## config.mk

```make
export PLATFORM = ihp-sg13g2
export DESIGN_NAME = ibex_cx_dispatch
export DESIGN_NICKNAME = d
export VERILOG_FILES = /design/src/rtl/ibex_cx_dispatch_pkg.sv /design/src/rtl/ibex_cx_timeout_ctr.sv /design/src/rtl/ibex_cx_dispatch.sv
export SDC_FILE = /design/constraint.sdc
export NUM_CORES = 1
export LEC_CHECK = 0
export BUFFER_PORTS_ARGS = -buffer_cell sg13g2_buf_2
export CAP_MARGIN = 20
export CORE_ASPECT_RATIO = 0.8
export CORE_MARGIN = 20
export CORE_UTILIZATION = 53
export DETAILED_ROUTE_END_ITERATION = 10
export PLACE_DENSITY = 0.95
export SLEW_MARGIN = 30
export SYNTH_ARGS = -nofsm -noshare
export SYNTH_HDL_FRONTEND = slang
export SYNTH_SLANG_ARGS = --single-unit
```

## constraint.sdc

```tcl
create_clock -name clk_i -period 2.5 [get_ports clk_i]
set_input_delay 0.25 -clock clk_i [delete_from_list [all_inputs] [get_ports clk_i]]
set_output_delay 0.25 -clock clk_i [all_outputs]
set_load 0.005 [all_outputs]
```

## src/rtl/ibex_cx_dispatch_pkg.sv

```systemverilog
// rtl/ibex_cx_dispatch_pkg.sv - shared types and constants for the CX dispatcher
// Contents: cx_state_e FSM encoding, CX_FUNCT_W, CX_STAT_TIMEOUT_BIT,
//           cx_to_width() sizing helper for the timeout counter.
package ibex_cx_dispatch_pkg;

  localparam int CX_FUNCT_W          = 10;
  localparam int CX_STAT_TIMEOUT_BIT = 4;

  typedef enum logic [2:0] {
    CX_IDLE,
    CX_REQ,
    CX_RESP,
    CX_DONE,
    CX_ABORT
  } cx_state_e;

  // A disabled timeout (0) still needs a legal 1-bit counter.
  function automatic int cx_to_width(input int timeout_cyc);
    return (timeout_cyc <= 0) ? 1 : $clog2(timeout_cyc + 1);
  endfunction

endpackage

```

## src/rtl/ibex_cx_timeout_ctr.sv

```systemverilog
// rtl/ibex_cx_timeout_ctr.sv - saturating wait counter for CX response timeout
// Ports: clk_i, rst_ni (sync, active low), clr_i (zero the count),
//        en_i (count this cycle), expired_o (count reached TIMEOUT_CYC-1 while enabled).
module ibex_cx_timeout_ctr
  import ibex_cx_dispatch_pkg::*;
#(
  parameter int TIMEOUT_CYC = 256
) (
  input  logic clk_i,
  input  logic rst_ni,
  input  logic clr_i,
  input  logic en_i,
  output logic expired_o
);

  localparam int CX_TO_W = cx_to_width(TIMEOUT_CYC);
  localparam int TO_LAST = (TIMEOUT_CYC > 0) ? TIMEOUT_CYC - 1 : 0;

  logic [CX_TO_W-1:0] cnt_q, cnt_d;

  always_comb begin
    cnt_d = cnt_q;
    if (clr_i) begin
      cnt_d = '0;
    end else if (en_i && (cnt_q != '1)) begin
      cnt_d = cnt_q + 1'b1;
    end
  end

  always_ff @(posedge clk_i) begin
    if (!rst_ni) begin
      cnt_q <= '0;
    end else begin
      cnt_q <= cnt_d;
    end
  end

  assign expired_o = (TIMEOUT_CYC > 0) && en_i && (cnt_q == CX_TO_W'(TO_LAST));

endmodule

```

## src/rtl/ibex_cx_dispatch.sv

```systemverilog
// rtl/ibex_cx_dispatch.sv - EX-stage dispatcher for composable-extension instructions
// Ports: ID side   cx_en_i, cx_funct_i, operand_a_i/b_i, kill_i, csr_cx_idx_i, csr_mcx_en_i
//        results   cx_ready_o, cx_result_o, cx_illegal_o, cx_stat_we_o, cx_stat_o
//        fabric    cx_req_{valid_o,ready_i,id_o,func_o,a_o,b_o},
//                  cx_resp_{valid_i,data_i,status_i,ready_o}
module ibex_cx_dispatch
  import ibex_cx_dispatch_pkg::*;
#(
  parameter int NUM_CX      = 4,
  parameter int CX_ID_W     = 8,
  parameter int STAT_W      = 4,
  parameter int TIMEOUT_CYC = 256
) (
  input  logic                  clk_i,
  input  logic                  rst_ni,
  input  logic                  cx_en_i,
  input  logic [CX_FUNCT_W-1:0] cx_funct_i,
  input  logic [31:0]           operand_a_i,
  input  logic [31:0]           operand_b_i,
  input  logic                  kill_i,
  input  logic [CX_ID_W-1:0]    csr_cx_idx_i,
  input  logic [NUM_CX-1:0]     csr_mcx_en_i,
  output logic                  cx_ready_o,
  output logic [31:0]           cx_result_o,
  output logic                  cx_illegal_o,
  output logic                  cx_stat_we_o,
  output logic [31:0]           cx_stat_o,
  output logic                  cx_req_valid_o,
  input  logic                  cx_req_ready_i,
  output logic [CX_ID_W-1:0]    cx_req_id_o,
  output logic [CX_FUNCT_W-1:0] cx_req_func_o,
  output logic [31:0]           cx_req_a_o,
  output logic [31:0]           cx_req_b_o,
  input  logic                  cx_resp_valid_i,
  input  logic [31:0]           cx_resp_data_i,
  input  logic [STAT_W-1:0]     cx_resp_status_i,
  output logic                  cx_resp_ready_o
);

  cx_state_e             state_q, state_d;
  logic                  kill_q, kill_d;
  logic [CX_ID_W-1:0]    req_id_q, req_id_d;
  logic [CX_FUNCT_W-1:0] req_func_q, req_func_d;
  logic [31:0]           req_a_q, req_a_d, req_b_q, req_b_d;
  logic [31:0]           result_q, result_d;
  logic [STAT_W-1:0]     status_q, status_d;
  logic                  to_q, to_d;
  logic                  legal, expired, to_en;

  // Matching against each unit index keeps out-of-range values illegal
  // without slicing the CSR index to a log2 width.
  always_comb begin
    legal = 1'b0;
    for (int i = 0; i < NUM_CX; i++) begin
      if (csr_cx_idx_i == CX_ID_W'(i)) legal = csr_mcx_en_i[i];
    end
  end

  assign to_en = (state_q == CX_RESP) || (state_q == CX_ABORT);

  // Clearing on every state change covers both entry into RESP and into ABORT.
  ibex_cx_timeout_ctr #(.TIMEOUT_CYC(TIMEOUT_CYC)) u_timeout (
    .clk_i     (clk_i),
    .rst_ni    (rst_ni),
    .clr_i     (state_d != state_q),
    .en_i      (to_en),
    .expired_o (expired)
  );

  always_ff @(posedge clk_i) begin
    if (!rst_ni) begin
      state_q <= CX_IDLE;
    end else begin
      state_q <= state_d;
    end
  end

  always_comb begin
    state_d = state_q;
    unique case (state_q)
      CX_IDLE:  if (cx_en_i && legal && !kill_i) state_d = CX_REQ;
      CX_REQ:   if (cx_req_ready_i) state_d = (kill_q || kill_i) ? CX_ABORT : CX_RESP;
      CX_RESP: begin
        // Kill beats a same-cycle response; response beats timeout.
        if (kill_i)               state_d = CX_ABORT;
        else if (cx_resp_valid_i) state_d = CX_DONE;
        else if (expired)         state_d = CX_DONE;
      end
      CX_DONE:  state_d = CX_IDLE;
      CX_ABORT: if (cx_resp_valid_i || expired) state_d = CX_IDLE;
      default:  state_d = CX_IDLE;
    endcase
  end

  always_comb begin
    cx_req_valid_o  = (state_q == CX_REQ);
    cx_resp_ready_o = to_en;
    cx_ready_o      = (state_q == CX_DONE) && !kill_i;
    cx_stat_we_o    = (state_q == CX_DONE) && !kill_i;
    cx_illegal_o    = (state_q == CX_IDLE) && cx_en_i && !legal;
  end

  always_comb begin
    kill_d     = (state_q == CX_REQ) && (kill_q || kill_i);
    req_id_d   = req_id_q;
    req_func_d = req_func_q;
    req_a_d    = req_a_q;
    req_b_d    = req_b_q;
    result_d   = result_q;
    status_d   = status_q;
    to_d       = to_q;
    if ((state_q == CX_IDLE) && (state_d == CX_REQ)) begin
      req_id_d   = csr_cx_idx_i;
      req_func_d = cx_funct_i;
      req_a_d    = operand_a_i;
      req_b_d    = operand_b_i;
    end
    if ((state_q == CX_RESP) && !kill_i) begin
      if (cx_resp_valid_i) begin
        result_d = cx_resp_data_i;
        status_d = cx_resp_status_i;
        to_d     = 1'b0;
      end else if (expired) begin
        result_d = '0;
        status_d = '0;
        to_d     = 1'b1;
      end
    end
  end

  always_ff @(posedge clk_i) begin
    if (!rst_ni) begin
      kill_q     <= 1'b0;
      req_id_q   <= '0;
      req_func_q <= '0;
      req_a_q    <= '0;
      req_b_q    <= '0;
      result_q   <= '0;
      status_q   <= '0;
      to_q       <= 1'b0;
    end else begin
      kill_q     <= kill_d;
      req_id_q   <= req_id_d;
      req_func_q <= req_func_d;
      req_a_q    <= req_a_d;
      req_b_q    <= req_b_d;
      result_q   <= result_d;
      status_q   <= status_d;
      to_q       <= to_d;
    end
  end

  assign cx_req_id_o   = req_id_q;
  assign cx_req_func_o = req_func_q;
  assign cx_req_a_o    = req_a_q;
  assign cx_req_b_o    = req_b_q;
  assign cx_result_o   = result_q;

  always_comb begin
    cx_stat_o                      = '0;
    cx_stat_o[STAT_W-1:0]          = status_q;
    cx_stat_o[CX_STAT_TIMEOUT_BIT] = to_q;
  end

endmodule

```

After elaboration in Yosys (flattened, before gate mapping). Index checks and enable logic that the tools add are counted. W data, S select, Z words.

Register bits: 132. Logic and storage cells: 61. Input port bits: 128. Output and inout port bits: 151.

$add $sub $neg: 1. Equality and inequality tests: 11. Bitwise gates (word level): 1. Reductions and logical operators: 20. Multiplexer cells: 18.

Operators with widths (number): $mux W32 (2); $mux W3 (7); $eq A8 B2 Y1 const B (2); $pmux W3 S4 (1); $logic_and A1 B1 Y1 (10); $add A9 B1 Y9 const B (1); $eq A9 B8 Y1 const B (1); $ne A9 B9 Y1 const B (1); $eq A8 B1 Y1 const B (1); $logic_not A8 Y1 (1); $mux W4 (2); $eq A3 B1 Y1 const B (2); $eq A3 B2 Y1 const B (2); $mux W1 (6); $eq A3 B3 Y1 const B (1); $logic_not A3 Y1 (1); $logic_or A1 B1 Y1 (3); $ne A3 B3 Y1 (1); $logic_not A1 Y1 (2); $reduce_and A2 Y1 (1); $reduce_bool A2 Y1 (1); $reduce_or A2 Y1 (1); $not A1 Y1 (1).

Longest topological paths before layout. Gate-level depths: netlist (run 1).

Depth in word-level cells: 11. Gate-level depth with buffers: 10. Depth with buffers taken out: 5.

Cells and area by module. A second synthesis (run 1) with hierarchy kept.

Cell total of the unflattened synthesis: 620. Area total of the unflattened synthesis: 11438.4 µm².

By module, submodules not included: ibex_cx_dispatch (area an instance 10574.7 µm², sequential area each 6025.6 µm², instances 1, cells an instance 568); ibex_cx_timeout_ctr (area an instance 863.7 µm², sequential area each 440.9 µm², instances 1, cells an instance 52).

Worst setup path before layout (run 1). Ideal clock, no wire load.

Path type: input-to-output. Start point: in csr_cx_idx_i[1]. End point: out cx_illegal_o. Path slack: 1.250 ns. Required time: 2.250 ns. Stages: 6. Arrival: 1.000 ns. Path buffers: 3. Cell sequence: mux4_1 > nand3_1 > buf_2 > buf_2 > buf_2 > and4_1.

Word-level cells in the longest chain between the ends: 7. Elaborated cells between the ends (all ways): 10. Classes of those cells: eq/ne (3); mux (4); reduce/logical (3).

Ends and longest elaborated chain: start: declaration (line ibex_cx_dispatch.sv:21) `input logic [CX_ID_W-1:0] csr_cx_idx_i,`; $logic_not A8 Y1 (line ibex_cx_dispatch.sv:55) `if (csr_cx_idx_i == CX_ID_W'(i)) legal = csr_mcx_en_i[i];`; $mux W1 (3 in a row) (line ibex_cx_dispatch.sv:55); $mux W1 (*) (line ibex_cx_dispatch.sv:55); $logic_not A1 Y1 (*) (line ibex_cx_dispatch.sv:100) `cx_illegal_o = (state_q == CX_IDLE) && cx_en_i && !legal;`; $logic_and A1 B1 Y1 (*) (line ibex_cx_dispatch.sv:100); end: declaration (line ibex_cx_dispatch.sv:25) `output logic cx_illegal_o,`.

Every way passes the cells marked *; elsewhere a longest branch is shown, timed or not.

Worst setup path after layout (run 1).
Start point: reg state_q[0]. End point: reg req_func_q[4], in the netlist cx_req_func_o[4].

Word-level cells in the longest chain between the ends: 9. Elaborated cells between the ends (all ways): 16. Classes of those cells: eq/ne (4); mux (7); reduce/logical (5).

Ends and longest elaborated chain: start: declaration (line ibex_cx_dispatch.sv:40) `cx_state_e state_q, state_d;`; start signal: assignment (line ibex_cx_dispatch.sv:74) `state_q <= state_d;`; $eq A3 B2 Y1 / $eq A3 B3 Y1 (equally long branches) (line ibex_cx_dispatch.sv:59, ibex_cx_dispatch.sv:80); $logic_or A1 B1 Y1 (line ibex_cx_dispatch.sv:59) `assign to_en = (state_q == CX_RESP) || (state_q == CX_ABORT);`; $logic_and A1 B1 Y1 (line ibex_cx_timeout_ctr.sv:38) `assign expired_o = (TIMEOUT_CYC > 0) && en_i && (cnt_q == CX_TO_W'(TO_LAST));`; $mux W3 (line ibex_cx_dispatch.sv:87) `else if (expired) state_d = CX_DONE;`; $mux W3 (line ibex_cx_dispatch.sv:86) `else if (cx_resp_valid_i) state_d = CX_DONE;`; $mux W3 (line ibex_cx_dispatch.sv:85) `if (kill_i) state_d = CX_ABORT;`; $pmux W3 S4 (line ibex_cx_dispatch.sv:80) `unique case (state_q)`; $eq A3 B1 Y1 (line ibex_cx_dispatch.sv:112) `if ((state_q == CX_IDLE) && (state_d == CX_REQ)) begin`; $logic_and A1 B1 Y1 (*) (line ibex_cx_dispatch.sv:112); end signal: assignment (line ibex_cx_dispatch.sv:144) `req_func_q <= req_func_d;`; end: declaration (line ibex_cx_dispatch.sv:43) `logic [CX_FUNCT_W-1:0] req_func_q, req_func_d;`.

Marked as above. A chain may end at the register's enable or synchronous reset.

==> results.py, run 1 <==
metrics = {
    "place": {
        "place_hpwl_mm": 22.9,
        "globalplace.congestion": 0.574,
        "io_buffers": 251,
        "placedCellCount": 1039,
    },
    "sta": {
        "setup_viol": 0,
        "slew_violations": 0,
        "finalSetupTns_ns": 0,
        "max-slew-margin-rel_pct": 82.0,
        "hold_ws_ns": 0.0455,
        "fmax_mhz": 518,
        "worst_slew_pin_slew_ns": 0.452,
        "drv_fanout": 1,
        "hold_viol": 0,
        "fin_crit_ns": 1.93,
        "rsz0062_at_grt": "no",
        "fin_skew_ns": 0.00600,
        "fin_crit_sh_pct": 77.2,
    },
    "yosys": {
        "yosysMostFrequentCell": "dfrbpq_1",
        "ys_seq_area_share_pct": 58.6,
        "synth_cells": 644,
        "syn_area_um2": 11000,
        "synth.distinct_cells": 32,
        "synth_top_area_share_pct": 58.6,
        "synth_flop_cell": "dfrbpq_1",
        "synth_top_cell_by_area": "dfrbpq_1",
        "synth-seq-cells": 132,
        "synth_commonest_cells": "132 x dfrbpq_1, 119 x nand2_1, 119 x o21ai_1",
        "syn_area_per_cell_um2": 17.1,
        "synth_warnings": 1,
        "ys_top_cells_by_area": "dfrbpq_1 59%, o21ai_1 9.8%, nand2_1 7.8%",
    },
    "critical_path": {
        "cp_top_family": "simple AND/OR/NAND/NOR gates",
        "arrival_ns": 2.16,
        "crit_path_cell_trace": "buf_1 -> nor2_2 -> nand3_1 -> nor2_1 -> buf_2 -> buf_1 -> nand2_1 -> a21oi_1",
        "critPathSlowestCell": "nor2_1",
        "crit_type": "flip-flop to flip-flop",
        "cp.depth": 8,
        "end_kind": "flip-flop",
        "worstPathRequired_ns": 2.73,
        "reg2regPathDepth": 8,
        "cp.buffers_inverters": 3,
        "cp_max_fo": 8,
        "critPathMaxStageDelay_ns": 0.39,
        "critPathMostFrequentCell": "buf_1",
        "start_kind": "flip-flop",
    },
    "drt": {
        "highest_layer": "Metal5",
        "drt-wirelength-per-cell_um": 26.5,
        "dr.pass1.iters": 4,
        "wl_metal4_um": 856,
        "wl_metal3_mm": 11.7,
        "drc": 0,
        "drtAntennaViolNets": 0,
        "metal2_length_mm": 16.5,
        "vias_per_cell": 5.30,
        "dr_total_vias": 5785,
        "drtIter0Drc": 318,
        "wl_mm": 29.0,
    },
    "final_layout": {
        "nNetsFinal": 1218,
        "ff_latch_area_um2": 6470,
        "drive_above_1_share_pct": 28.8,
        "n_fill_cell": 811,
        "stdcell_count": 1092,
        "n_antenna_cell": 0,
        "final_util_pct": 77.7,
        "multi_input_area_um2": 3450,
        "synthToLayoutAreaGrowth_pct": 41.1,
    },
    "floorplanning": {
        "start_util_pct": 55.1,
        "core_area_um2": 20100,
        "io_pins": 279,
        "dieArea_um2": 34100,
        "die_w_um": 201,
        "rows": 33,
        "taps": 0,
        "die_y_um": 169,
    },
    "global_route": {
        "grt_pass1_wl_mm": 42.3,
        "grt_overflow": 0,
        "grt_max_degree": 17,
        "grt_pass1_vias": 5823,
        "grtUsageTotal_pct": 11.1,
        "antenna_found_initial": 0,
    },
    "clocking": {
        "cts_sinks": 132,
        "cts_setup_buffers": 0,
        "ctsResizeCount": 0,
        "cts_hold_buf": 0,
        "clockBufferDepth": 3,
        "numCtsBuffers": 49,
        "tritoncts": "built",
        "clk_latency_ns": 0.36,
        "path_clk_slew_ns": 0.03,
        "cts_root_buf": "buf_8",
        "h-tree-depth": 5,
    },
    "worst_hold_path": {
        "hold_depth": 3,
        "hold_path_class": "input port to flip-flop",
    },
    "power": {
        "ir_drop_mv": 5.47,
        "p_leak_uw": 0.400,
        "pwr_density_cell_nw_per_um2": 365,
    },
    "status": {
        "status": "finished with violations",
        "violations": "max-fanout violations",
    },
    "flow_run": {
        "maxCapViolations": 0,
    },
}
==> flip-flops by register name, summed over array words and instances, names as in the netlist <==
name and count:
state_q 3, cx_req_func_o 10, cx_result_o 32, cx_req_b_o 32, u_timeout.cnt_q 9, cx_req_a_o 32, cx_req_id_o 8, to_q 1
status_q 4, kill_q 1
==> kinds of logic after synthesis <==
kind of cell	share of synthesized area (%)
flip-flops	58.6
AO/OA/AOI/OAI	17.3
buffers and inverters	10.1
multiplexers	0.345
XOR/XNOR	0.394
other	0.131
AND/OR/NAND/NOR	13.2
==> metrics by stage <==
stage	area (um2)	total power, uW	setup WS, ns
global placement	14100	3030	0.675
floorplan	12200	2970	1.25
finish	15600	5680	0.571
global route	15600	5810	0.413
detailed placement	14100	3030	0.612
CTS	15600	5690	0.596
==> placed cells by master, fill, tap and decap left out <==
master	count
dfrbpq_1	132
a21oi_2	1
tiehi	132
buf_16	16
nor2b_1	2
o21ai_1	119
inv_2	1
or3_1	1
nand3_1	5
nand2_1	119
inv_1	47
a221oi_1	3
tielo	27
buf_2	255
a21oi_1	85
nand2b_1	1
buf_8	33
mux4_1	1
buf_1	59
and3_1	5
nor4_2	2
xor2_1	2
nor3_1	7
nor2_2	4
and4_1	1
nor2_1	13
xnor2_1	1
nor4_1	1
nor3_2	2
and2_1	11
nand4_1	4
==> per-layer routing <==
metal	GRT usage (%)	vias up
Metal1	-	2961
Metal4	0.156	2
Metal3	16.1	152
Metal2	29.4	2670
Metal5	0	-
==> worst paths after layout <==
path / startpoint / endpoint / slack, ns
max: state_q[0] / cx_req_func_o[4] / 0.57
min: cx_resp_data_i[7] / cx_result_o[7] / 0.05
min reg2reg: cx_req_id_o[2] / cx_req_id_o[2] / 0.27
max reg2reg: state_q[0] / cx_req_func_o[4] / 0.57
==> power by group <==
group          internal (uW)  total [uW]  switching (uW)
combinational           63.8         159            94.7
clock                   1900        2660             760
sequential              2860        2870           0.600
==> worst min-delay path, stage by stage <==
cell and delay, ns:
buf_2 0.06, nand2_1 0.03, o21ai_1 0.04
==> final cells by class <==
type,instances,area share [%]
timing repair buffer,314,17.6
clock inverter,4,0.140
clock buffer,49,9.66
tie,159,7.41
sequential,132,41.5
inverter,44,1.55
multi-input combinational,390,22.1
Power figures use the tool's default switching activity.
==> run 2, diff against run 1 <==
Settings changed: CORE_UTILIZATION 53 to 45, PLACE_DENSITY 0.95 to 0.87.
Clock period 2.5 ns to 1.74 ns, I/O delays scaled along.
==> results.py, run 2 (synthesis results as in run 1) <==
metrics = {
    "floorplanning": {
        "die_y_um": 180,
        "dieArea_um2": 38700,
        "rows": 36,
        "taps": 0,
        "io_pins": 279,
        "die_w_um": 215,
        "start_util_pct": 46.4,
        "core_area_um2": 23800,
    },
    "critical_path": {
        "start_kind": "flip-flop",
        "crit_type": "flip-flop to output port",
        "r2r-start": "state_q[1]",
        "reg2reg_to": "cx_result_o[1]",
        "critPathMaxStageDelay_ns": 0.28,
        "worstPathRequired_ns": 1.57,
        "reg2regPathDepth": 7,
        "arrival_ns": 1.36,
        "reg2reg_slack_ns": 0.23,
        "critPathSlowestCell": "nor4_1",
        "cp_max_fo": 8,
        "end_kind": "output port",
        "crit_path_cell_trace": "buf_1 -> inv_1 -> nor4_1 -> buf_2",
    },
    "power": {
        "p_seq_share_pct": 49.2,
        "finalPower_uw": 8360,
        "p_leak_uw": 0.568,
        "swShare_pct": 15.6,
        "pwr_density_cell_nw_per_um2": 482,
        "p_clk_share_pct": 46.2,
        "ir_drop_mv": 12.9,
        "power.internal_uw": 7050,
        "switchingPower_uw": 1310,
        "combPwrFrac_pct": 4.6,
    },
    "place": {
        "placed_area_um2": 14200,
        "place_hpwl_mm": 23.1,
        "globalplace.congestion": 0.597,
        "post-place-ws_ns": 0.142,
        "io_buffers": 251,
    },
    "status": {
        "status": "finished with violations",
        "violations": "max-fanout violations",
    },
    "clocking": {
        "cts_root_buf": "buf_8",
        "path_clk_slew_ns": 0.03,
        "cts_sinks": 132,
        "cts_setup_buffers": 0,
        "clockBufferDepth": 3,
        "h-tree-depth": 5,
        "tritoncts": "built",
        "numCtsBuffers": 49,
        "clk_latency_ns": 0.36,
    },
    "sta": {
        "max-slew-margin-rel_pct": 89.0,
        "worst_slew_pin_slew_ns": 0.276,
        "rsz0062_at_grt": "no",
        "fin_crit_sh_pct": 88.2,
        "fin_crit_ns": 1.53,
        "hold_ws_ns": 0.0116,
        "drv_fanout": 1,
        "finalSetupTns_ns": 0,
        "slew_violations": 0,
        "setup_viol": 0,
        "setup_ws_ns": 0.205,
        "fmax_mhz": 652,
        "hold_viol": 0,
        "fin_skew_ns": 0.00731,
    },
    "global_route": {
        "grtUsageTotal_pct": 11.6,
        "grt_max_degree": 17,
        "antenna_found_initial": 0,
        "grt_pass1_vias": 6630,
        "grt_pass1_wl_mm": 50.3,
        "grt_overflow": 0,
    },
    "final_layout": {
        "layout_commonest_cell": "buf_2",
        "layout_common_cells": "256 x buf_2, 132 x dfrbpq_1, 132 x tiehi",
        "final_area_um2": 17300,
        "synthToLayoutAreaGrowth_pct": 57.1,
        "n_fill_cell": 956,
        "drive_above_1_share_pct": 26.6,
        "n_antenna_cell": 0,
        "nNetsFinal": 1328,
    },
    "drt": {
        "drtAntennaViolNets": 0,
        "drt-wirelength-per-cell_um": 28.6,
        "drtIter0Drc": 571,
        "dr.pass1.iters": 5,
        "vias_per_cell": 5.40,
        "dr_total_vias": 6486,
        "wl_mm": 34.4,
        "drc": 0,
    },
    "worst_hold_path": {
        "hold_path_class": "input port to flip-flop",
        "hp-start": "operand_a_i[25]",
        "hold_path_end": "cx_req_a_o[25]",
        "hold_depth": 3,
    },
    "flow_run": {
        "maxCapViolations": 0,
    },
}
[run 2: how the worst max path moves through the flow]
stage	from	to
after floorplan	state_q[1]	cx_result_o[10]
after global placement	csr_cx_idx_i[1]	cx_req_b_o[27]
after detailed placement	csr_cx_idx_i[1]	cx_req_a_o[7]
after CTS	state_q[0]	cx_stat_we_o
after global routing	state_q[1]	cx_result_o[1]
final	state_q[0]	cx_stat_we_o
[run 2: layout make-up]
| type | instances | area (um2) | area share, % |
|---|---|---|---|
| flip-flops and latches | 132 | 6470 | 37.3 |
| repair buffers | 424 | 4510 | 26.0 |
| clock inverters | 4 | 21.8 | 0.125 |
| tie cells | 159 | 1150 | 6.65 |
| multi-input cells | 390 | 3450 | 19.9 |
| clock buffers | 49 | 1500 | 8.67 |
| inverters | 44 | 241 | 1.39 |
[run 2: timing repair]
item                                   CTS  global route
endpoints found under the hold margin   98             1
hold buffers                            98             1
resized for setup                        0             0
[run 2: metrics by stage]
stage               utilization, %  cells
finish                        73.0   1202
CTS                           72.9   1201
global placement              59.8   1050
global route                  73.0   1202
floorplan                        -    801
detailed placement            59.8   1050
[run 2: power by group through the flow]
stage,logic (uW),clock network (uW),registers (uW)
final,383,3860,4120
after global placement,210,0,4150
after detailed placement,214,0,4150
after CTS,351,3850,4120
after global routing,413,4030,4110
after floorplan,116,0,4150
[run 2: worst max-delay path: cells and delay by family (launching register included)]
kind | cells | cell delay (ns)
buffers and inverters | 3 | 0.53
DFF | 1 | 0.20
and+or+nand+nor | 1 | 0.28
[run 2: metal layers]
layer | up-vias | global-route usage, % | wire length [um]
Metal1 | 3180 | - | -
Metal4 | 2 | 1.01 | 2180
Metal5 | - | 0 | 2
Metal3 | 269 | 16.4 | 13400
Metal2 | 3035 | 30.5 | 18900
==> run 3, diff against run 2 <==
Settings changed: MAX_ROUTING_LAYER set to Metal4.
==> results.py, run 3 (synthesis results as in run 1) <==
metrics = {
    "status": {
        "status": "finished with violations",
        "violations": "max-fanout violations",
    },
    "worst_hold_path": {
        "hold_depth": 3,
        "hold_path_end": "cx_result_o[16]",
        "hp-start": "cx_resp_data_i[16]",
        "hold_path_class": "input port to flip-flop",
    },
    "final_layout": {
        "n_antenna_cell": 0,
        "drive_above_1_share_pct": 26.6,
        "stdcell_count": 1202,
        "layout_common_cells": "256 x buf_2, 132 x dfrbpq_1, 132 x tiehi",
        "layout_commonest_cell": "buf_2",
        "synthToLayoutAreaGrowth_pct": 57.1,
        "nNetsFinal": 1328,
    },
    "sta": {
        "hold_viol": 0,
        "fin_crit_sh_pct": 88.2,
        "max-slew-margin-rel_pct": 88.6,
        "rsz0062_at_grt": "no",
        "setup_ws_ns": 0.205,
        "worst_slew_pin_slew_ns": 0.287,
        "finalSetupTns_ns": 0,
        "drv_fanout": 1,
        "setup_viol": 0,
        "fmax_mhz": 651,
        "fin_skew_ns": 0.00780,
        "fin_crit_ns": 1.54,
        "slew_violations": 0,
    },
    "clocking": {
        "h-tree-depth": 5,
        "cts_setup_buffers": 0,
        "tritoncts": "built",
        "cts_hold_buf": 98,
        "path_clk_slew_ns": 0.03,
        "ctsResizeCount": 0,
        "cts_root_buf": "buf_8",
        "numCtsBuffers": 49,
        "clk_latency_ns": 0.36,
        "clockBufferDepth": 3,
        "cts_sinks": 132,
    },
    "drt": {
        "vias_per_cell": 5.44,
        "drt-wirelength-per-cell_um": 28.7,
        "wl_mm": 34.5,
        "dr_total_vias": 6539,
        "dr.pass1.iters": 5,
        "drc": 0,
        "drtAntennaViolNets": 0,
        "drtIter0Drc": 516,
    },
    "critical_path": {
        "reg2regPathDepth": 7,
        "reg2reg_to": "cx_result_o[22]",
        "r2r-start": "state_q[1]",
        "worstPathRequired_ns": 1.57,
        "cp_max_fo": 8,
        "cp_top_family": "buffers and inverters",
        "crit_path_cell_trace": "buf_1 -> inv_1 -> nor4_1 -> buf_2",
        "reg2reg_slack_ns": 0.22,
        "critPathMaxStageDelay_ns": 0.29,
        "arrival_ns": 1.36,
        "start_kind": "flip-flop",
        "critPathSlowestCell": "nor4_1",
        "crit_type": "flip-flop to output port",
        "cp.buffers_inverters": 3,
        "end_kind": "output port",
        "cp.depth": 4,
    },
    "flow_run": {
        "maxCapViolations": 0,
    },
    "floorplanning": {
        "core_area_um2": 23800,
        "die_w_um": 215,
        "dieArea_um2": 38700,
        "start_util_pct": 46.4,
        "taps": 0,
        "io_pins": 279,
        "rows": 36,
        "die_y_um": 180,
    },
    "global_route": {
        "grt_pass1_vias": 6688,
        "antenna_found_initial": 0,
        "grt_use_metal4_pct": 1.11,
        "grt_most_used_layer": "Metal2",
        "use_metal3_pct": 16.4,
        "grt_max_degree": 17,
        "grtUsageTotal_pct": 16.0,
        "grt_overflow": 0,
        "grt_pass1_wl_mm": 50.4,
        "metal2_usage_pct": 30.4,
    },
    "place": {
        "placedCellCount": 1050,
        "post-place-ws_ns": 0.142,
        "place_hpwl_mm": 23.1,
        "globalplace.congestion": 0.749,
        "io_buffers": 251,
    },
    "power": {
        "p_leak_uw": 0.568,
        "finalPower_uw": 8370,
        "ir_drop_mv": 12.9,
        "pwr_density_cell_nw_per_um2": 482,
    },
}
[run 3: per-layer routing]
metal / vias up / wire length (um)
Metal5: - / 0
Metal4: 0 / 2230
Metal3: 288 / 13400
Metal2: 3070 / 18800
Metal1: 3181 / -
[run 3: layout make-up]
class                           instances  area (um2)
Sequential cell                       132        6470
Fill cell                             956        6430
Timing Repair Buffer                  424        4510
Multi-Input combinational cell        390        3450
Clock buffer                           49        1500
Tie cell                              159        1150
Inverter                               44         241
Clock inverter                          4        21.8
[run 3: worst max path at each step]
stage	startpoint	endpoint	slack, ns
finish	state_q[0]	cx_stat_we_o	0.20
global route	state_q[1]	cx_result_o[1]	0.07
CTS	state_q[0]	cx_stat_we_o	0.22
detailed placement	csr_cx_idx_i[1]	cx_req_a_o[7]	0.14
global placement	csr_cx_idx_i[1]	cx_req_b_o[27]	0.24
floorplan	state_q[1]	cx_result_o[10]	0.59
[run 3: power by group]
group / internal (uW) / switching [uW]
registers: 4120 / 0.952
clock network: 2730 / 1140
logic: 213 / 171
total: 7050 / 1310
[run 3: per-stage QoR]
step                utilization [%]  hold WS (ns)  cell area [um2]
floorplan                         -         0.256            12200
finish                         73.0        0.0135            17300
CTS                            72.9     0.0000497            17300
global route                   73.0      0.000211            17300
detailed placement             59.8         0.264            14200
global placement               59.8         0.262            14200
[run 3: worst register-to-register path, stage delays in order, from the launching register on]
cell	delay [ns]
dfrbpq_1	0.22
buf_1	0.15
inv_2	0.09
nor4_2	0.22
and3_1	0.28
buf_1	0.21
nand2_1	0.13
o21ai_1	0.08
